## config.mk

```make
export PLATFORM = ihp-sg13g2
export DESIGN_NAME = id_ex_stage_flat
export DESIGN_NICKNAME = d
export VERILOG_FILES = /design/src/rtl/id_ex_if.sv /design/src/rtl/id_ex_stage.sv /design/src/flat_wrapper.sv
export SDC_FILE = /design/constraint.sdc
export NUM_CORES = 1
export LEC_CHECK = 0
export ABC_CLOCK_PERIOD_IN_PS = 2600
export BUFFER_PORTS_ARGS = -buffer_cell sg13g2_buf_1
export CAP_MARGIN = 20
export CORE_MARGIN = 35
export CORE_UTILIZATION = 44
export DETAILED_ROUTE_END_ITERATION = 7
export GPL_TIMING_DRIVEN = 0
export PLACE_DENSITY = 0.78
export SYNTH_ARGS = -nofsm -noshare
export SYNTH_HDL_FRONTEND = slang
export SYNTH_SLANG_ARGS = --single-unit
```

## constraint.sdc

```tcl
create_clock -name clk -period 2.6 [get_ports clk]
set_clock_uncertainty 0.15 [all_clocks]
set_input_delay 0.26 -clock clk [delete_from_list [all_inputs] [get_ports clk]]
set_output_delay 0.26 -clock clk [all_outputs]
set_load 0.01 [all_outputs]
```

## src/rtl/id_ex_if.sv

```systemverilog
// ID/EX stage bus: decode-side inputs, forwarding sources and EX-side results.
interface id_ex_if #(
  parameter int W = 32
);
  logic [4:0]   id_rs, id_rt, id_rd;
  logic [W-1:0] id_dr1, id_dr2, id_imm;
  logic         id_regwrite, id_memtoreg, id_memread, id_memwrite, id_alusrc, id_regdst;
  logic [2:0]   id_aluop;
  logic         flush;
  logic         exmem_regwrite;
  logic [4:0]   exmem_aw;
  logic [W-1:0] exmem_alu;
  logic         memwb_regwrite;
  logic [4:0]   memwb_aw;
  logic [W-1:0] memwb_data;

  logic         stall;
  logic         ex_valid;
  logic [4:0]   ex_rs, ex_rt, ex_wreg;
  logic [W-1:0] ex_imm;
  logic         ex_regwrite, ex_memtoreg, ex_memread, ex_memwrite, ex_alusrc;
  logic [2:0]   ex_aluop;
  logic [1:0]   fwd_a, fwd_b;
  logic [W-1:0] ex_opa, ex_opb, ex_store_data;

  modport master (
    output id_rs, id_rt, id_rd, id_dr1, id_dr2, id_imm,
           id_regwrite, id_memtoreg, id_memread, id_memwrite, id_alusrc, id_regdst, id_aluop,
           flush, exmem_regwrite, exmem_aw, exmem_alu, memwb_regwrite, memwb_aw, memwb_data,
    input  stall, ex_valid, ex_rs, ex_rt, ex_wreg, ex_imm,
           ex_regwrite, ex_memtoreg, ex_memread, ex_memwrite, ex_alusrc, ex_aluop,
           fwd_a, fwd_b, ex_opa, ex_opb, ex_store_data
  );

  modport slave (
    input  id_rs, id_rt, id_rd, id_dr1, id_dr2, id_imm,
           id_regwrite, id_memtoreg, id_memread, id_memwrite, id_alusrc, id_regdst, id_aluop,
           flush, exmem_regwrite, exmem_aw, exmem_alu, memwb_regwrite, memwb_aw, memwb_data,
    output stall, ex_valid, ex_rs, ex_rt, ex_wreg, ex_imm,
           ex_regwrite, ex_memtoreg, ex_memread, ex_memwrite, ex_alusrc, ex_aluop,
           fwd_a, fwd_b, ex_opa, ex_opb, ex_store_data
  );
endinterface

```

## src/rtl/id_ex_stage.sv

```systemverilog
// ID/EX pipeline register with load-use hazard detection and EX operand forwarding.
module id_ex_stage #(
  parameter int W = 32
) (
  input  logic    clk,
  input  logic    rst,
  id_ex_if.slave  bus
);

  typedef struct packed {
    logic         valid;
    logic [4:0]   rs;
    logic [4:0]   rt;
    logic [4:0]   wreg;
    logic [W-1:0] imm;
    logic [W-1:0] dr1;
    logic [W-1:0] dr2;
    logic         regwrite;
    logic         memtoreg;
    logic         memread;
    logic         memwrite;
    logic         alusrc;
    logic [2:0]   aluop;
  } ex_t;

  ex_t  ex_q, ex_d;
  logic hz;

  assign hz = ex_q.memread & ex_q.valid & (ex_q.rt != '0) &
              ((ex_q.rt == bus.id_rs) | (ex_q.rt == bus.id_rt));
  assign bus.stall = hz & ~bus.flush;

  // Flush and load-use both load an all-zero bubble, so their priority collapses.
  always_comb begin
    ex_d = '0;
    if (!(bus.flush || hz)) begin
      ex_d.valid    = 1'b1;
      ex_d.rs       = bus.id_rs;
      ex_d.rt       = bus.id_rt;
      ex_d.wreg     = bus.id_regdst ? bus.id_rd : bus.id_rt;
      ex_d.imm      = bus.id_imm;
      ex_d.dr1      = bus.id_dr1;
      ex_d.dr2      = bus.id_dr2;
      ex_d.regwrite = bus.id_regwrite;
      ex_d.memtoreg = bus.id_memtoreg;
      ex_d.memread  = bus.id_memread;
      ex_d.memwrite = bus.id_memwrite;
      ex_d.alusrc   = bus.id_alusrc;
      ex_d.aluop    = bus.id_aluop;
    end
  end

  always_ff @(posedge clk or posedge rst) begin
    if (rst) ex_q <= '0;
    else     ex_q <= ex_d;
  end

  logic [1:0]   fwd_a, fwd_b;
  logic [W-1:0] opa, opb;

  always_comb begin
    fwd_a = 2'b00;
    fwd_b = 2'b00;
    if (bus.exmem_regwrite && bus.exmem_aw != '0 && bus.exmem_aw == ex_q.rs)      fwd_a = 2'b10;
    else if (bus.memwb_regwrite && bus.memwb_aw != '0 && bus.memwb_aw == ex_q.rs) fwd_a = 2'b01;
    if (bus.exmem_regwrite && bus.exmem_aw != '0 && bus.exmem_aw == ex_q.rt)      fwd_b = 2'b10;
    else if (bus.memwb_regwrite && bus.memwb_aw != '0 && bus.memwb_aw == ex_q.rt) fwd_b = 2'b01;
  end

  always_comb begin
    unique case (fwd_a)
      2'b10:   opa = bus.exmem_alu;
      2'b01:   opa = bus.memwb_data;
      default: opa = ex_q.dr1;
    endcase
    unique case (fwd_b)
      2'b10:   opb = bus.exmem_alu;
      2'b01:   opb = bus.memwb_data;
      default: opb = ex_q.dr2;
    endcase
  end

  assign bus.fwd_a         = fwd_a;
  assign bus.fwd_b         = fwd_b;
  assign bus.ex_opa        = opa;
  assign bus.ex_opb        = opb;
  assign bus.ex_store_data = opb;
  assign bus.ex_valid      = ex_q.valid;
  assign bus.ex_rs         = ex_q.rs;
  assign bus.ex_rt         = ex_q.rt;
  assign bus.ex_wreg       = ex_q.wreg;
  assign bus.ex_imm        = ex_q.imm;
  assign bus.ex_regwrite   = ex_q.regwrite;
  assign bus.ex_memtoreg   = ex_q.memtoreg;
  assign bus.ex_memread    = ex_q.memread;
  assign bus.ex_memwrite   = ex_q.memwrite;
  assign bus.ex_alusrc     = ex_q.alusrc;
  assign bus.ex_aluop      = ex_q.aluop;

endmodule

```

## src/flat_wrapper.sv

```systemverilog
// flat-port wrapper written by rule: the top's interface ports become plain ports
module id_ex_stage_flat 
#(
  parameter int W = 32
)
  (clk, rst, bus_id_rs, bus_id_rt, bus_id_rd, bus_id_dr1, bus_id_dr2, bus_id_imm, bus_id_regwrite, bus_id_memtoreg, bus_id_memread, bus_id_memwrite, bus_id_alusrc, bus_id_regdst, bus_id_aluop, bus_flush, bus_exmem_regwrite, bus_exmem_aw, bus_exmem_alu, bus_memwb_regwrite, bus_memwb_aw, bus_memwb_data, bus_stall, bus_ex_valid, bus_ex_rs, bus_ex_rt, bus_ex_wreg, bus_ex_imm, bus_ex_regwrite, bus_ex_memtoreg, bus_ex_memread, bus_ex_memwrite, bus_ex_alusrc, bus_ex_aluop, bus_fwd_a, bus_fwd_b, bus_ex_opa, bus_ex_opb, bus_ex_store_data);
  id_ex_if #(.W(W)) bus_i ();
  input  logic clk;
  input  logic rst;
  input wire logic [$bits(bus_i.id_rs)-1:0] bus_id_rs;
  input wire logic [$bits(bus_i.id_rt)-1:0] bus_id_rt;
  input wire logic [$bits(bus_i.id_rd)-1:0] bus_id_rd;
  input wire logic [$bits(bus_i.id_dr1)-1:0] bus_id_dr1;
  input wire logic [$bits(bus_i.id_dr2)-1:0] bus_id_dr2;
  input wire logic [$bits(bus_i.id_imm)-1:0] bus_id_imm;
  input wire logic [$bits(bus_i.id_regwrite)-1:0] bus_id_regwrite;
  input wire logic [$bits(bus_i.id_memtoreg)-1:0] bus_id_memtoreg;
  input wire logic [$bits(bus_i.id_memread)-1:0] bus_id_memread;
  input wire logic [$bits(bus_i.id_memwrite)-1:0] bus_id_memwrite;
  input wire logic [$bits(bus_i.id_alusrc)-1:0] bus_id_alusrc;
  input wire logic [$bits(bus_i.id_regdst)-1:0] bus_id_regdst;
  input wire logic [$bits(bus_i.id_aluop)-1:0] bus_id_aluop;
  input wire logic [$bits(bus_i.flush)-1:0] bus_flush;
  input wire logic [$bits(bus_i.exmem_regwrite)-1:0] bus_exmem_regwrite;
  input wire logic [$bits(bus_i.exmem_aw)-1:0] bus_exmem_aw;
  input wire logic [$bits(bus_i.exmem_alu)-1:0] bus_exmem_alu;
  input wire logic [$bits(bus_i.memwb_regwrite)-1:0] bus_memwb_regwrite;
  input wire logic [$bits(bus_i.memwb_aw)-1:0] bus_memwb_aw;
  input wire logic [$bits(bus_i.memwb_data)-1:0] bus_memwb_data;
  output wire logic [$bits(bus_i.stall)-1:0] bus_stall;
  output wire logic [$bits(bus_i.ex_valid)-1:0] bus_ex_valid;
  output wire logic [$bits(bus_i.ex_rs)-1:0] bus_ex_rs;
  output wire logic [$bits(bus_i.ex_rt)-1:0] bus_ex_rt;
  output wire logic [$bits(bus_i.ex_wreg)-1:0] bus_ex_wreg;
  output wire logic [$bits(bus_i.ex_imm)-1:0] bus_ex_imm;
  output wire logic [$bits(bus_i.ex_regwrite)-1:0] bus_ex_regwrite;
  output wire logic [$bits(bus_i.ex_memtoreg)-1:0] bus_ex_memtoreg;
  output wire logic [$bits(bus_i.ex_memread)-1:0] bus_ex_memread;
  output wire logic [$bits(bus_i.ex_memwrite)-1:0] bus_ex_memwrite;
  output wire logic [$bits(bus_i.ex_alusrc)-1:0] bus_ex_alusrc;
  output wire logic [$bits(bus_i.ex_aluop)-1:0] bus_ex_aluop;
  output wire logic [$bits(bus_i.fwd_a)-1:0] bus_fwd_a;
  output wire logic [$bits(bus_i.fwd_b)-1:0] bus_fwd_b;
  output wire logic [$bits(bus_i.ex_opa)-1:0] bus_ex_opa;
  output wire logic [$bits(bus_i.ex_opb)-1:0] bus_ex_opb;
  output wire logic [$bits(bus_i.ex_store_data)-1:0] bus_ex_store_data;
  assign bus_i.id_rs = bus_id_rs;
  assign bus_i.id_rt = bus_id_rt;
  assign bus_i.id_rd = bus_id_rd;
  assign bus_i.id_dr1 = bus_id_dr1;
  assign bus_i.id_dr2 = bus_id_dr2;
  assign bus_i.id_imm = bus_id_imm;
  assign bus_i.id_regwrite = bus_id_regwrite;
  assign bus_i.id_memtoreg = bus_id_memtoreg;
  assign bus_i.id_memread = bus_id_memread;
  assign bus_i.id_memwrite = bus_id_memwrite;
  assign bus_i.id_alusrc = bus_id_alusrc;
  assign bus_i.id_regdst = bus_id_regdst;
  assign bus_i.id_aluop = bus_id_aluop;
  assign bus_i.flush = bus_flush;
  assign bus_i.exmem_regwrite = bus_exmem_regwrite;
  assign bus_i.exmem_aw = bus_exmem_aw;
  assign bus_i.exmem_alu = bus_exmem_alu;
  assign bus_i.memwb_regwrite = bus_memwb_regwrite;
  assign bus_i.memwb_aw = bus_memwb_aw;
  assign bus_i.memwb_data = bus_memwb_data;
  assign bus_stall = bus_i.stall;
  assign bus_ex_valid = bus_i.ex_valid;
  assign bus_ex_rs = bus_i.ex_rs;
  assign bus_ex_rt = bus_i.ex_rt;
  assign bus_ex_wreg = bus_i.ex_wreg;
  assign bus_ex_imm = bus_i.ex_imm;
  assign bus_ex_regwrite = bus_i.ex_regwrite;
  assign bus_ex_memtoreg = bus_i.ex_memtoreg;
  assign bus_ex_memread = bus_i.ex_memread;
  assign bus_ex_memwrite = bus_i.ex_memwrite;
  assign bus_ex_alusrc = bus_i.ex_alusrc;
  assign bus_ex_aluop = bus_i.ex_aluop;
  assign bus_fwd_a = bus_i.fwd_a;
  assign bus_fwd_b = bus_i.fwd_b;
  assign bus_ex_opa = bus_i.ex_opa;
  assign bus_ex_opb = bus_i.ex_opb;
  assign bus_ex_store_data = bus_i.ex_store_data;
  id_ex_stage #(.W(W)) u_core (.clk(clk), .rst(rst), .bus(bus_i));
endmodule
```

## ihp-sg13g2_excerpts/config.mk

```make
# From ihp-sg13g2/config.mk (excerpt)
# The design's config.mk overrides what is set with ?=.
export DONT_USE_CELLS += \
sg13g2_lgcp_1 \
sg13g2_sighold \
sg13g2_slgcp_1 \
sg13g2_dfrbp_2
export IO_PLACER_V ?= Metal2
export IO_PLACER_H ?= Metal3
export MIN_ROUTING_LAYER    ?= Metal2
export MAX_ROUTING_LAYER    ?= Metal5
```

## ihp-sg13g2_excerpts/tech.lef

```lef
# From ihp-sg13g2/lef/sg13g2_tech.lef (excerpt)
LAYER Metal2
  TYPE ROUTING ;
  DIRECTION VERTICAL ;
  PITCH 0.48 ;
  WIDTH 0.20 ;
END Metal2
LAYER Metal3
  TYPE ROUTING ;
  DIRECTION HORIZONTAL ;
  PITCH 0.42 ;
  WIDTH 0.20 ;
END Metal3
LAYER Metal4
  TYPE ROUTING ;
  DIRECTION VERTICAL ;
  PITCH 0.48 ;
  WIDTH 0.20 ;
END Metal4
LAYER Metal5
  TYPE ROUTING ;
  DIRECTION HORIZONTAL ;
  PITCH 0.42 ;
  WIDTH 0.20 ;
END Metal5
# From ihp-sg13g2/lef/sg13g2_stdcell.lef (excerpt)
SITE CoreSite
  CLASS CORE ;
  SIZE 0.48 BY 3.78 ;
END CoreSite
```

## ihp-sg13g2_excerpts/setRC.tcl

```tcl
# From ihp-sg13g2/setRC.tcl (excerpt)
# Resistance in kohm and capacitance in pF, per um of wire. Final timing uses extracted values instead.
set_layer_rc -layer Metal2 -resistance 2.53519E-03 -capacitance 1.69121E-04
set_layer_rc -layer Metal3 -resistance 1.54329E-03 -capacitance 1.82832E-04
set_layer_rc -layer Metal4 -resistance 6.31424E-04 -capacitance 1.66454E-04
set_layer_rc -layer Metal5 -resistance 6.84051E-04 -capacitance 8.57431E-05
set_wire_rc -signal -resistance 2.07259E-03 -capacitance 1.73072E-04
set_wire_rc -clock -resistance 2.48603E-03 -capacitance 1.44812E-04
```

## ihp-sg13g2_excerpts/cells.lib

```liberty
/* An excerpt, not the whole library; the values are those that the flow read. Cells: for some kinds
   of gate, the type with the most total area after synthesis of the first run. Some cells of the
   worst setup path after synthesis of the first run are included. Some of that path's arcs have
   their delay table, in full. Of an arc's conditions, only those that set its delay on the path are
   kept. Other cells, attributes and tables are omitted. */
/* ihp-sg13g2/lib/sg13g2_stdcell_typ_1p20V_25C.lib */
library (sg13g2_stdcell_typ_1p20V_25C) {
  delay_model : table_lookup;
  capacitive_load_unit (1,pf);
  leakage_power_unit : "1pW";
  time_unit : "1ns";
  voltage_unit : "1V";
  nom_temperature : 25;
  nom_voltage : 1.2;
  operating_conditions (sg13g2_stdcell_typ_1p20V_25C) {
    process : 1;
    temperature : 25;
    voltage : 1.2;
  }
  lu_table_template (TIMING_DELAY_7x7ds1) {
    variable_1 : input_net_transition;
    variable_2 : total_output_net_capacitance;
  }
  cell (sg13g2_a21oi_1) {
    area : 9.072;
    pin (Y) {
      direction : "output";
      function : "!((A1*A2)+B1)";
      timing () {
        related_pin : "B1";
        timing_sense : negative_unate;
        timing_type : combinational;
        when : "(A1 * !A2)";
        cell_fall (TIMING_DELAY_7x7ds1) {
          index_1 ("0.0186, 0.0966, 0.174, 0.3294, 0.6408, 1.263, 2.5074");
          index_2 ("0.001, 0.0234, 0.039, 0.0648, 0.108, 0.18, 0.3");
          values ( \
            "0.0222611, 0.0743531, 0.10908, 0.166455, 0.262454, 0.422416, 0.68893", \
            "0.0440485, 0.120523, 0.158282, 0.216673, 0.31273, 0.47274, 0.739557", \
            "0.0556424, 0.155019, 0.199287, 0.263072, 0.361697, 0.521813, 0.78804", \
            "0.0705636, 0.206756, 0.263456, 0.340963, 0.451861, 0.618426, 0.885465", \
            "0.0902977, 0.282609, 0.35997, 0.462048, 0.600134, 0.793414, 1.07854", \
            "0.11463, 0.387467, 0.498386, 0.638619, 0.826027, 1.07259, 1.41312", \
            "0.142128, 0.521548, 0.682962, 0.887897, 1.14802, 1.48885, 1.93339" \
          );
        }
      }
    }
    pin (A1) {
      direction : "input";
      capacitance : 0.00301392;
      rise_capacitance : 0.00298592;
      fall_capacitance : 0.00304192;
    }
    pin (A2) {
      direction : "input";
      capacitance : 0.00304949;
      rise_capacitance : 0.00309582;
      fall_capacitance : 0.00300316;
    }
    pin (B1) {
      direction : "input";
      capacitance : 0.00287829;
      rise_capacitance : 0.0029488;
      fall_capacitance : 0.00280779;
    }
  }
  cell (sg13g2_buf_1) {
    area : 7.2576;
    cell_leakage_power : 110.317;
    pin (X) {
      direction : "output";
      function : "A";
    }
    pin (A) {
      direction : "input";
      capacitance : 0.00226339;
      rise_capacitance : 0.00229273;
      fall_capacitance : 0.00223405;
    }
  }
  cell (sg13g2_dfrbpq_1) {
    area : 48.9888;
    cell_leakage_power : 510.516;
    pin (Q) {
      direction : "output";
      function : "IQ";
      timing () {
        related_pin : "CLK";
        timing_sense : non_unate;
        timing_type : rising_edge;
        cell_rise (TIMING_DELAY_7x7ds1) {
          index_1 ("0.0186, 0.0966, 0.174, 0.3294, 0.6408, 1.263, 2.5074");
          index_2 ("0.001, 0.0234, 0.039, 0.0648, 0.108, 0.18, 0.3");
          values ( \
            "0.156312, 0.221556, 0.264872, 0.336742, 0.456284, 0.655461, 0.98727", \
            "0.193883, 0.259702, 0.303134, 0.374646, 0.494267, 0.693571, 1.02603", \
            "0.219552, 0.28525, 0.328671, 0.400172, 0.519756, 0.718981, 1.05283", \
            "0.258003, 0.323679, 0.367198, 0.438686, 0.558207, 0.75734, 1.0894", \
            "0.313349, 0.378983, 0.422406, 0.494019, 0.613563, 0.812697, 1.14462", \
            "0.389671, 0.455303, 0.498808, 0.570266, 0.689911, 0.889149, 1.22102", \
            "0.492522, 0.55849, 0.601935, 0.673454, 0.793027, 0.992345, 1.32417" \
          );
        }
      }
    }
    pin (CLK) {
      direction : "input";
      capacitance : 0.00276968;
      rise_capacitance : 0.00296935;
      fall_capacitance : 0.00253673;
    }
    pin (D) {
      direction : "input";
      capacitance : 0.00141962;
      rise_capacitance : 0.00140953;
      fall_capacitance : 0.00142972;
    }
    pin (RESET_B) {
      direction : "input";
      capacitance : 0.00508666;
      rise_capacitance : 0.00509659;
      fall_capacitance : 0.00507838;
    }
    ff (IQ,IQN) {
      clear : "RESET_B'";
      clocked_on : "CLK";
      next_state : "D";
    }
  }
  cell (sg13g2_inv_1) {
    area : 5.4432;
    cell_leakage_power : 63.0032;
    pin (Y) {
      direction : "output";
      function : "!(A)";
    }
    pin (A) {
      direction : "input";
      capacitance : 0.00286745;
      rise_capacitance : 0.0029192;
      fall_capacitance : 0.00281571;
    }
  }
  cell (sg13g2_mux2_1) {
    area : 18.144;
    cell_leakage_power : 246.339;
    pin (X) {
      direction : "output";
      function : "(!S*A0)+(S*A1)";
    }
    pin (A0) {
      direction : "input";
      capacitance : 0.00278055;
      rise_capacitance : 0.00282301;
      fall_capacitance : 0.00273808;
    }
    pin (A1) {
      direction : "input";
      capacitance : 0.00288461;
      rise_capacitance : 0.0029269;
      fall_capacitance : 0.00284232;
    }
    pin (S) {
      direction : "input";
      capacitance : 0.00505031;
      rise_capacitance : 0.00509659;
      fall_capacitance : 0.00500403;
    }
  }
  cell (sg13g2_nand4_1) {
    area : 10.8864;
    pin (Y) {
      direction : "output";
      function : "!(A*B*C*D)";
      timing () {
        related_pin : "D";
        timing_sense : negative_unate;
        timing_type : combinational;
        cell_fall (TIMING_DELAY_7x7ds1) {
          index_1 ("0.0186, 0.0966, 0.174, 0.3294, 0.6408, 1.263, 2.5074");
          index_2 ("0.001, 0.0234, 0.039, 0.0648, 0.108, 0.18, 0.3");
          values ( \
            "0.0829563, 0.26089, 0.383439, 0.585524, 0.924268, 1.4886, 2.429", \
            "0.108794, 0.289985, 0.412895, 0.615797, 0.954387, 1.51909, 2.45905", \
            "0.1265, 0.313436, 0.436884, 0.639755, 0.978807, 1.54337, 2.48389", \
            "0.15249, 0.354015, 0.480567, 0.684932, 1.02435, 1.58912, 2.53059", \
            "0.187634, 0.422377, 0.557601, 0.77073, 1.11463, 1.68012, 2.62139", \
            "0.228723, 0.531543, 0.685669, 0.918641, 1.28188, 1.86062, 2.80524", \
            "0.284925, 0.693449, 0.885356, 1.15815, 1.56272, 2.18255, 3.1595" \
          );
        }
      }
    }
    pin (A) {
      direction : "input";
      capacitance : 0.00287103;
      rise_capacitance : 0.00290247;
      fall_capacitance : 0.00283958;
    }
    pin (B) {
      direction : "input";
      capacitance : 0.00301034;
      rise_capacitance : 0.00310698;
      fall_capacitance : 0.00291369;
    }
    pin (C) {
      direction : "input";
      capacitance : 0.00302907;
      rise_capacitance : 0.00313842;
      fall_capacitance : 0.00291972;
    }
    pin (D) {
      direction : "input";
      capacitance : 0.00299934;
      rise_capacitance : 0.00312127;
      fall_capacitance : 0.00287742;
    }
  }
  cell (sg13g2_nor2_1) {
    area : 7.2576;
    cell_leakage_power : 82.9235;
    pin (Y) {
      direction : "output";
      function : "!(A+B)";
    }
    pin (A) {
      direction : "input";
      capacitance : 0.00304068;
      rise_capacitance : 0.00301218;
      fall_capacitance : 0.00306918;
    }
    pin (B) {
      direction : "input";
      capacitance : 0.00291906;
      rise_capacitance : 0.00299277;
      fall_capacitance : 0.00284534;
    }
  }
}
```

Cells and area after synthesis of the first run, for the excerpt's cell types --
Instances and area:
- dfrbpq_1 | number 120, total area 5878.7 µm²
- nor2_1 | number 128, total area 929.0 µm²
- inv_1 | number 150, total area 816.5 µm²
- mux2_1 | number 34, total area 616.9 µm²
- buf_1 | number 84, total area 609.6 µm²
- a21oi_1 | number 53, total area 480.8 µm²
- nand4_1 | number 2, total area 21.8 µm²
- types not in the excerpt (21) | number 188, total area 2574.6 µm²
- total | number 759, total area 11927.9 µm²

Worst setup path after synthesis of the first run, arc by arc --
OpenSTA, ideal clock, no wires.
Start of the path: path kind reg2out, clock arrival at the launching flip-flop 0.0000 ns
Arcs:
- dfrbpq_1 | arc CLK to Q, edges rise to rise, input slew 0.0000 ns, fanout 2, load capacitance 0.0110 pF, cell delay 0.1764 ns
- buf_8 | arc A to X, edges rise to rise, input slew 0.0555 ns, fanout 5, load capacitance 0.0249 pF, cell delay 0.0832 ns
- xnor2_1 | arc B to Y, edges rise to rise, input slew 0.0276 ns, fanout 1, load capacitance 0.0031 pF, cell delay 0.0781 ns
- nand4_1 | arc D to Y, edges rise to fall, input slew 0.0575 ns, fanout 1, load capacitance 0.0054 pF, cell delay 0.1307 ns
- nor4_2 | arc D to Y, edges fall to rise, input slew 0.0995 ns, fanout 2, load capacitance 0.0114 pF, cell delay 0.1505 ns
- buf_8 | arc A to X, edges rise to rise, input slew 0.1624 ns, fanout 10, load capacitance 0.0583 pF, cell delay 0.1379 ns
- buf_8 | arc A to X, edges rise to rise, input slew 0.0477 ns, fanout 10, load capacitance 0.0295 pF, cell delay 0.0812 ns
- a21oi_1 | arc B1 to Y, edges rise to fall, input slew 0.0294 ns, fanout 1, load capacitance 0.0030 pF, cell delay 0.0301 ns
- a22oi_1 | arc B2 to Y, edges fall to rise, input slew 0.0438 ns, fanout 2, load capacitance 0.0123 pF, cell delay 0.1258 ns
- buf_1 | arc A to X, edges rise to rise, input slew 0.1425 ns, fanout 1, load capacitance 0.0100 pF, cell delay 0.1221 ns
End of the path: arrival 1.1161 ns, data required time 2.1900 ns, slack 1.0739 ns

==> impl_metrics.yaml, run 1 <==
status:
  status: "finished, violations left"
  violations: "max-fanout violations"
synth:
  synth_area_per_cell_um2: 15.7
  ys_ff_latch: 120
  syn-num-nets: 958
  synth_area_mm2: 0.0119
  synth_cells: 759
  synth_most_common_cell: "inv_1"
  synth_top_area_share: 0.493
  synthTopCellsByArea: "dfrbpq_1 49%, nor2_1 7.8%, inv_1 6.8%"
  yosysUniqueCellTypes: 28
  ys.flop_type: "dfrbpq_1"
  yosys-top-cells-count: "150 x inv_1, 128 x nor2_1, 120 x dfrbpq_1"
  ys_seq_area_frac: 0.493
  synth_top_area_cell: "dfrbpq_1"
  ys_warn_count: 1
pwr:
  leakage_uw: 0.654
  combPwrFrac: 0.117
  power.density_mw_per_mm2: 318
  ir_worst_vdd_v: 0.00571
  internal-power_uw: 4770
  p_sw_frac: 0.188
  pwr-share-seq: 0.444
  p_sw_uw: 1110
  power.share.clock: 0.439
  p_total_uw: 5880
routing:
  wl_mm: 47.5
  vias: 7376
  drt_iter0_markers: 459
  firstDrtPassIters: 5
  drc_errors: 0
  wl_per_cell_um: 35.2
  ant_nets: 0
  vias_per_cell: 5.46
run:
  drv_cap: 0
setup_path:
  start_kind: "register"
  cp-end-kind: "output pin"
  crit_arrival_ns: 2.04
  worst-path-max-fanout: 8
  path_class: "reg2out"
  worstPathRequired_ns: 2.19
grt:
  grt_overflow: 0
  grt_pass1_vias: 7259
  grt_max_degree: 17
  grtUsageTotal: 0.111
  antenna_found_initial: 0
  grt_pass1_wl_mm: 65.6
floorplanning:
  die_w_um: 235
  dieArea_mm2: 0.0551
  io_pins: 356
  nWellTaps: 0
  start_util: 0.458
  die_h_um: 235
  rows: 42
  core_area_mm2: 0.0261
cts:
  clk-insertion-delay-late_ns: 0.37
  htreeDepth: 5
  clkTransAtPathRegs_ns: 0.03
  cts_root_buf: "buf_8"
  numCtsBuffers: 49
  clock_sinks: 120
  cts_tree: "built"
  cts_max_path_buffers: 3
timing:
  hold_viol_final: 0
  drv_fanout: 1
  setup_violations: 0
  finalCritPeriodShare: 0.942
  fmax_mhz: 408
  rsz0062_at_grt: "false"
  final_max_slew_viol_count: 0
  finalSetupTns_ns: 0
  slew_headroom: 0.715
  tightest_slew_ns: 0.715
  min_period_ns: 2.45
finish:
  instances_no_fill: 1350
  drive_above_1_share: 0.0822
  final_net_count: 1543
  multi_input_area_mm2: 0.00360
  syn_to_final_growth_pct: 55.1
  n_antenna_cell: 0
  seq_area_mm2: 0.00588
  postLayoutCoreUtil: 0.710
  fillers: 1143
placement:
  port-buffer-count: 354
  hpwl_mm: 35.9
  dp.cells: 1170
  gp_congestion: 0.588
hold_path:
  hold_path_class: "in2async"
state kept, by name, indices dropped and copies added, names as in the netlist:
name	flops
u_core.bus.ex_aluop	3
u_core.ex_q	64
u_core.bus.ex_imm	32
u_core.bus.ex_alusrc	1
u_core.bus.ex_memtoreg	1
u_core.bus.ex_rt	5
u_core.bus.ex_memwrite	1
u_core.bus.ex_regwrite	1
u_core.bus.ex_valid	1
u_core.bus.ex_wreg	5
u_core.bus.ex_memread	1
u_core.bus.ex_rs	5
kinds of logic (layout without fill, tap and decap cells):
group	count (synthesis)	in the layout	share of synthesized area
and+or+nand+nor	194	194	0.129
xor gates and xnor gates	30	30	0.0365
buffers and inverters	279	870	0.206
DFF	120	120	0.493
muxes	34	34	0.0517
AOI/OAI and AO/OA	102	102	0.0847
power groups by stage:
stage,Combinational [uW],Clock [uW],Sequential (uW)
4_1_cts,675,2570,2610
3_3_place_gp,520,0,2630
6_report,689,2580,2610
2_1_floorplan,290,0,2630
3_5_place_dp,554,0,2630
5_1_grt,749,2680,2620
worst max-delay path, cell delays in order, from the launching register on:
cell	delay, ns
dfrbpq_1	0.20
xor2_1	0.11
nor3_1	0.12
and4_1	0.18
buf_2	0.12
buf_8	0.09
buf_2	0.19
buf_8	0.13
buf_2	0.13
a21oi_1	0.10
a22oi_1	0.15
buf_1	0.14
per-layer routing:
metal	wire [um]	GRT usage	vias to the layer above
Metal1	-	-	3525
Metal4	3580	0.0138	2
Metal5	1	0	-
Metal3	18100	0.150	373
Metal2	25900	0.298	3476
cell type report:
type | count | area share
Inverter | 151 | 0.0448
Buffer | 128 | 0.0879
Sequential cell | 120 | 0.318
Timing Repair Buffer | 534 | 0.272
Clock inverter | 8 | 0.00235
Clock buffer | 49 | 0.0813
Multi-Input combinational cell | 360 | 0.194
timing repair:
action	4_1_cts	5_1_grt
hold endpoints to repair	119	0
gates resized for setup	3	14
hold buffers	121	0
endpoints found under the setup margin	51	70
pin swaps	1	5
setup buffers	0	2
final timing paths:
| path | start | end | slack, ns | cells after the start |
|---|---|---|---|---|
| hold / removal | rst | u_core.ex_q[39] | 0.14 | 3 |
| hold reg to reg | u_core.bus.ex_memread | u_core.ex_q[13] | 0.45 | 5 |
| setup / recovery | u_core.bus.ex_rs[0] | bus_ex_opa[22] | 0.15 | 11 |
| setup reg to reg | u_core.bus.ex_rt[3] | u_core.bus.ex_rt[3] | 0.33 | 11 |
| min in group clk | bus_flush | u_core.ex_q[13] | 0.15 | 6 |
| max in group asynchronous | rst | u_core.ex_q[35] | 1.40 | 6 |
placed cells by master, fill, tap and decap left out, types with 2 or more instances in the layout:
| cell | instances |
|---|---|
| buf_1 | 485 |
| inv_1 | 157 |
| nor2_1 | 128 |
| dlygate4sd3_1 | 121 |
| dfrbpq_1 | 120 |
| a21oi_1 | 53 |
| buf_8 | 50 |
| a22oi_1 | 48 |
| mux2_1 | 34 |
| nand2_1 | 31 |
| buf_16 | 26 |
| xor2_1 | 22 |
| buf_2 | 22 |
| nand2b_1 | 17 |
| xnor2_1 | 8 |
| buf_4 | 7 |
| nor3_1 | 3 |
| nor4_1 | 2 |
| nand4_1 | 2 |
| nor4_2 | 2 |
| nor3_2 | 2 |
| nand3_1 | 2 |
metrics by stage:
stage               worst slack (ns)  hold WS, ns  cell area (um2)
floorplan                      0.930        0.193            11900
global placement               0.440        0.251            14500
detailed placement            0.0750        0.253            14900
CTS                         0.000777        0.128            18400
global route                  0.0204        0.154            18500
finish                         0.150        0.145            18500
No activity file was read; power rests on OpenSTA's default activity.
==> run 2: changes to the inputs <==
--- a/config.mk
+++ b/config.mk
@@ -13,6 +13,7 @@
 export DETAILED_ROUTE_END_ITERATION = 7
 export GPL_TIMING_DRIVEN = 0
 export PLACE_DENSITY = 0.78
+export SETUP_SLACK_MARGIN = 0.2
 export SYNTH_ARGS = -nofsm -noshare
 export SYNTH_HDL_FRONTEND = slang
 export SYNTH_SLANG_ARGS = --single-unit
==> run 2 against run 1 <==
Against the previous run:
- the run still ends with max-fanout violations unresolved
- total power grew 0.18%
- cell count grew 0.67%
- first-iteration DRC count grew 18%
- clock power about the same
- combinational power increased by 2%
- count of clock-buffer cells in the layout is the same
- utilization increased by 1.2 points
- routed wire length is 1.3% higher
- hold slack gained 0.00097 ns
- non-clock buffer count up 9
- global-route usage hardly changed
==> impl_metrics.yaml, run 2 (same netlist as run 1, synthesis figures left out) <==
finish:
  final_net_count: 1552
  n_antenna_cell: 0
  drive_above_1_share: 0.0993
  postLayoutCoreUtil: 0.722
  syn_to_final_growth_pct: 57.6
  final_common_cell: "buf_1"
  top_register: "u_core.ex_q"
  post-route-cell-area_mm2: 0.0188
  mostFrequentLayoutCells: "473 x buf_1, 157 x inv_1, 128 x nor2_1, 121 x dlygate4sd3_1, 118 x dfrbpq_1"
  largest_register_ff_count: 64
floorplanning:
  nWellTaps: 0
  core_area_mm2: 0.0261
  die_h_um: 235
  dieArea_mm2: 0.0551
  die_w_um: 235
  io_pins: 356
  start_util: 0.458
  rows: 42
routing:
  drc_errors: 0
  drt_iter0_markers: 543
  wl_mm: 48.2
  firstDrtPassIters: 5
  ant_nets: 0
  vias_per_cell: 5.52
  wl_per_cell_um: 35.4
  vias: 7508
setup_path:
  worst-path-max-fanout: 8
  crit_arrival_ns: 1.88
  start_kind: "register"
  cp-end-kind: "output pin"
  path_class: "reg2out"
  worstPathRequired_ns: 2.19
cts:
  numCtsBuffers: 49
  cts_tree: "built"
  clk-insertion-delay-late_ns: 0.37
  cts_root_buf: "buf_8"
  clkTransAtPathRegs_ns: 0.02
  clock_sinks: 120
  htreeDepth: 5
  cts_max_path_buffers: 3
pwr:
  leakage_uw: 0.648
  ir_worst_vdd_v: 0.00719
  power.density_mw_per_mm2: 313
  p_total_uw: 5890
grt:
  grt_max_degree: 17
  grt_overflow: 0
  grtUsageTotal: 0.111
  grt_pass1_vias: 7282
  antenna_found_initial: 0
  grt_pass1_wl_mm: 65.7
placement:
  hpwl_mm: 35.9
  port-buffer-count: 354
  gp_congestion: 0.588
  placed_cell_area_mm2: 0.0149
timing:
  rsz0062_at_grt: "false"
  fmax_mhz: 437
  hold_viol_final: 0
  tightest_slew_ns: 0.359
  min_period_ns: 2.29
  final_max_slew_viol_count: 0
  setup_violations: 0
  slew_headroom: 0.857
  finalSetupTns_ns: 0
  drv_fanout: 1
  holdWs_ns: 0.146
  finalCritPeriodShare: 0.880
run:
  drv_cap: 0
status:
  status: "finished, violations left"
  violations: "max-fanout violations"
hold_path:
  hold_path_class: "in2async"
==> run 2: cell count changes in the layout (fill, tap and decap cells not counted) <==
cell,change
buf_1,-12
buf_2,+10
buf_4,+4
buf_8,+4
buf_16,+3
dfrbpq_1,-2
dfrbpq_2,+2
a21oi_1,-1
a21oi_2,+1
==> run 2: path summary, 6_finish.rpt <==
kind,slack [ns],cells past startpoint,end,startpoint
setup / recovery,0.31,11,bus_ex_opa[22],u_core.bus.ex_rs[1]
max in group asynchronous,1.40,6,u_core.ex_q[37],rst
setup reg to reg,0.56,12,u_core.bus.ex_rt[3],u_core.bus.ex_rt[2]
hold reg to reg,0.45,5,u_core.ex_q[13],u_core.bus.ex_memread
hold / removal,0.15,3,u_core.ex_q[39],rst
min in group clk,0.15,6,u_core.ex_q[13],bus_flush
==> run 2: stage by stage <==
stage | setup WS (ns) | std cells
6_report | 0.311 | 1359
5_1_grt | 0.167 | 1359
4_1_cts | 0.201 | 1350
3_5_place_dp | 0.0750 | 1170
3_3_place_gp | 0.440 | 1113
2_1_floorplan | 0.930 | 759
==> run 2: power by group <==
group / total, uW / internal (uW) / switching (uW)
sequential: 2610 / 2590 / 19.6
clock: 2570 / 1830 / 745
combinational: 704 / 360 / 344
==> run 2: layer usage <==
layer | vias up | GRT usage | part of all wire | wire, um
Metal1 | 3548 | - | - | -
Metal5 | - | 0 | 0.00060 | 29
Metal2 | 3531 | 0.297 | 0.54 | 26100
Metal4 | 9 | 0.0145 | 0.080 | 3830
Metal3 | 420 | 0.151 | 0.38 | 18200
==> run 2: timing repair <==
item	in CTS	in global routing
gates resized for setup	19	41
endpoints found under the hold margin	119	0
pin swaps	4	19
setup buffers	2	9
hold buffers	121	0
endpoints found under the setup margin	84	116
==> run 2: cell type report <==
cell class,instances,area [um2]
buffer,128,1670
fill,1111,7260
sequential,120,5880
timing repair buffer,543,5280
clock buffer,49,1500
inverter,151,829
clock inverter,8,43.5
multi-input combinational,360,3600
==> run 2: worst max-delay path: stages (launching register included) <==
cell and delay (ns):
dfrbpq_1 0.21, xnor2_1 0.10, nand4_1 0.16, or4_1 0.24, buf_8 0.09, buf_8 0.10, inv_4 0.05, buf_4 0.11
buf_4 0.12, a21oi_1 0.04, a22oi_1 0.15, buf_2 0.14
==> run 3: changes to the inputs <==
--- a/config.mk
+++ b/config.mk
@@ -12,6 +12,7 @@
 export CORE_UTILIZATION = 44
 export DETAILED_ROUTE_END_ITERATION = 7
 export GPL_TIMING_DRIVEN = 0
+export MAX_ROUTING_LAYER = Metal4
 export PLACE_DENSITY = 0.78
 export SETUP_SLACK_MARGIN = 0.2
 export SYNTH_ARGS = -nofsm -noshare
==> run 3 against run 2 <==
Against the previous run:
- the run still ends with max-fanout violations unresolved
- cell count unchanged
- clock power about the same
- setup slack worse by 0.0068 ns
- hold slack lost 0.0010 ns
- register-to-register slack barely moved
- maximum frequency is 0.30% lower
- sequential power about the same
- via count rose by 0.15%
- sequential share of layout area hardly changed
- first-iteration DRC count fell by 1.1%
- count of clock-buffer cells in the layout is the same
- critical path depth up 1
- critical endpoint is now bus_ex_store_data[23]
==> impl_metrics.yaml, run 3 (same netlist as run 1, synthesis figures left out) <==
floorplanning:
  rows: 42
  die_w_um: 235
  die_h_um: 235
  dieArea_mm2: 0.0551
  io_pins: 356
  start_util: 0.458
  core_area_mm2: 0.0261
  nWellTaps: 0
timing:
  rsz0062_at_grt: "true"
  slew_headroom: 0.858
  tightest_slew_ns: 0.357
  fmax_mhz: 436
  drv_fanout: 1
  setup_violations: 0
  finalCritPeriodShare: 0.883
  hold_viol_final: 0
  min_period_ns: 2.30
  finalSetupTns_ns: 0
  final_max_slew_viol_count: 0
hold_path:
  hold_path_class: "in2async"
routing:
  wl_metal4_mm: 3.89
  drt_iter0_markers: 537
  drc_errors: 0
  vias_per_cell: 5.53
  wl_metal2_mm: 26.1
  wl_mm: 48.3
  wl_metal3_mm: 18.3
  wl_per_cell_um: 35.5
  vias: 7519
  firstDrtPassIters: 5
  ant_nets: 0
grt:
  grtUsageTotal: 0.154
  grt_pass1_vias: 7298
  antenna_found_initial: 0
  grt_overflow: 0
  grt_pass1_wl_mm: 66.0
  grt_max_degree: 17
setup_path:
  slowest_delay_ns: 0.22
  crit_top_cell: "buf_8"
  crit_arrival_ns: 1.89
  slowest_stage: "nor4_2"
  worstPathCellList: "buf_8 -> xnor2_1 -> nand4_1 -> nor4_2 -> buf_8 -> buf_16 -> buf_8 -> buf_8 -> a21oi_1 -> a22oi_1 -> buf_1 -> buf_2"
  cp-end-kind: "output pin"
  worst-path-max-fanout: 8
  start_kind: "register"
  worstPathRequired_ns: 2.19
  cpLargestDelayFamily: "buffers and inverters"
  path_class: "reg2out"
  worst-path-buf-inv: 7
finish:
  top_register: "u_core.ex_q"
  final_net_count: 1552
  drive_above_1_share: 0.100
  final_common_cell: "buf_1"
  n_antenna_cell: 0
  syn_to_final_growth_pct: 57.5
  mostFrequentLayoutCells: "473 x buf_1, 157 x inv_1, 128 x nor2_1, 121 x dlygate4sd3_1, 117 x dfrbpq_1"
  fillers: 1114
  postLayoutCoreUtil: 0.721
  seq_area_mm2: 0.00588
  multi_input_area_mm2: 0.00360
  largest_register_ff_count: 64
  post-route-cell-area_mm2: 0.0188
cts:
  cts_max_path_buffers: 3
  clkTransAtPathRegs_ns: 0.03
  clk-insertion-delay-late_ns: 0.37
  clock_sinks: 120
  cts_tree: "built"
  cts_root_buf: "buf_8"
  numCtsBuffers: 49
  htreeDepth: 5
pwr:
  ir_worst_vdd_v: 0.00730
  p_total_uw: 5890
  power.density_mw_per_mm2: 314
  leakage_uw: 0.649
run:
  drv_cap: 0
status:
  violations: "max-fanout violations"
  status: "finished, violations left"
placement:
  gp_congestion: 0.738
  placed_cell_area_mm2: 0.0149
  port-buffer-count: 354
  hpwl_mm: 35.9
-- run 3: changes by cell type in the layout (fill, tap and decap cells not counted) --
cell	change
dfrbpq_1	-1
buf_8	+1
buf_16	-1
dfrbpq_2	+1
-- run 3: per-layer routing --
metal	share of wire	vias up	global-route usage
Metal5	0	-	-
Metal4	0.081	0	0.0140
Metal3	0.38	420	0.151
Metal2	0.54	3556	0.298
Metal1	-	3543	-
-- run 3: per-stage QoR --
step / instances / worst slack [ns] / hold slack [ns]
finish: 1359 / 0.304 / 0.145
global route: 1359 / 0.171 / 0.152
CTS: 1350 / 0.201 / 0.128
detailed placement: 1170 / 0.0750 / 0.253
global placement: 1113 / 0.440 / 0.251
floorplan: 759 / 0.930 / 0.193
-- run 3: cell type report --
class / count / area share
plain buffers: 128 / 0.0875
clock buffers: 49 / 0.0801
clock inverters: 8 / 0.00232
inverters: 151 / 0.0441
multi-input cells: 360 / 0.192
flip-flops and latches: 120 / 0.313
repair buffers: 543 / 0.281
-- run 3: worst paths after layout --
check	start	endpoint	slack (ns)	depth (start not counted)
worst min-delay path	rst	u_core.ex_q[39]	0.14	3
worst max register to register	u_core.bus.ex_rt[2]	u_core.ex_q[64]	0.57	12
min in group clk	bus_flush	u_core.ex_q[13]	0.15	6
worst max-delay path	u_core.bus.ex_rt[2]	bus_ex_store_data[23]	0.30	12
worst min register to register	u_core.bus.ex_memread	u_core.ex_q[13]	0.45	5
max in group asynchronous	rst	u_core.ex_q[35]	1.41	6
-- run 3: power breakdown --
group / switching [uW] / internal, uW / total (uW)
sequential: 19.6 / 2590 / 2610
clock: 745 / 1830 / 2580
combinational: 343 / 359 / 703
total: 1110 / 4780 / 5890
-- run 3: worst reg2reg max path, stage by stage (launching register included) --
cell and delay, ns:
dfrbpq_2 0.19, buf_8 0.08, buf_1 0.11, xor2_1 0.12, nor2_1 0.07, a22oi_1 0.12
o21ai_1 0.12, buf_2 0.13, buf_16 0.09, buf_2 0.31, buf_16 0.17, buf_1 0.19
nor2_1 0.08
-- run 3: what timing repair did --
item                       CTS  global route
hold endpoints to repair   119             0
setup buffers                2             9
gates resized for setup     19            41
setup endpoints to repair   84           114
hold buffers               121             0
pin swaps                    4            19
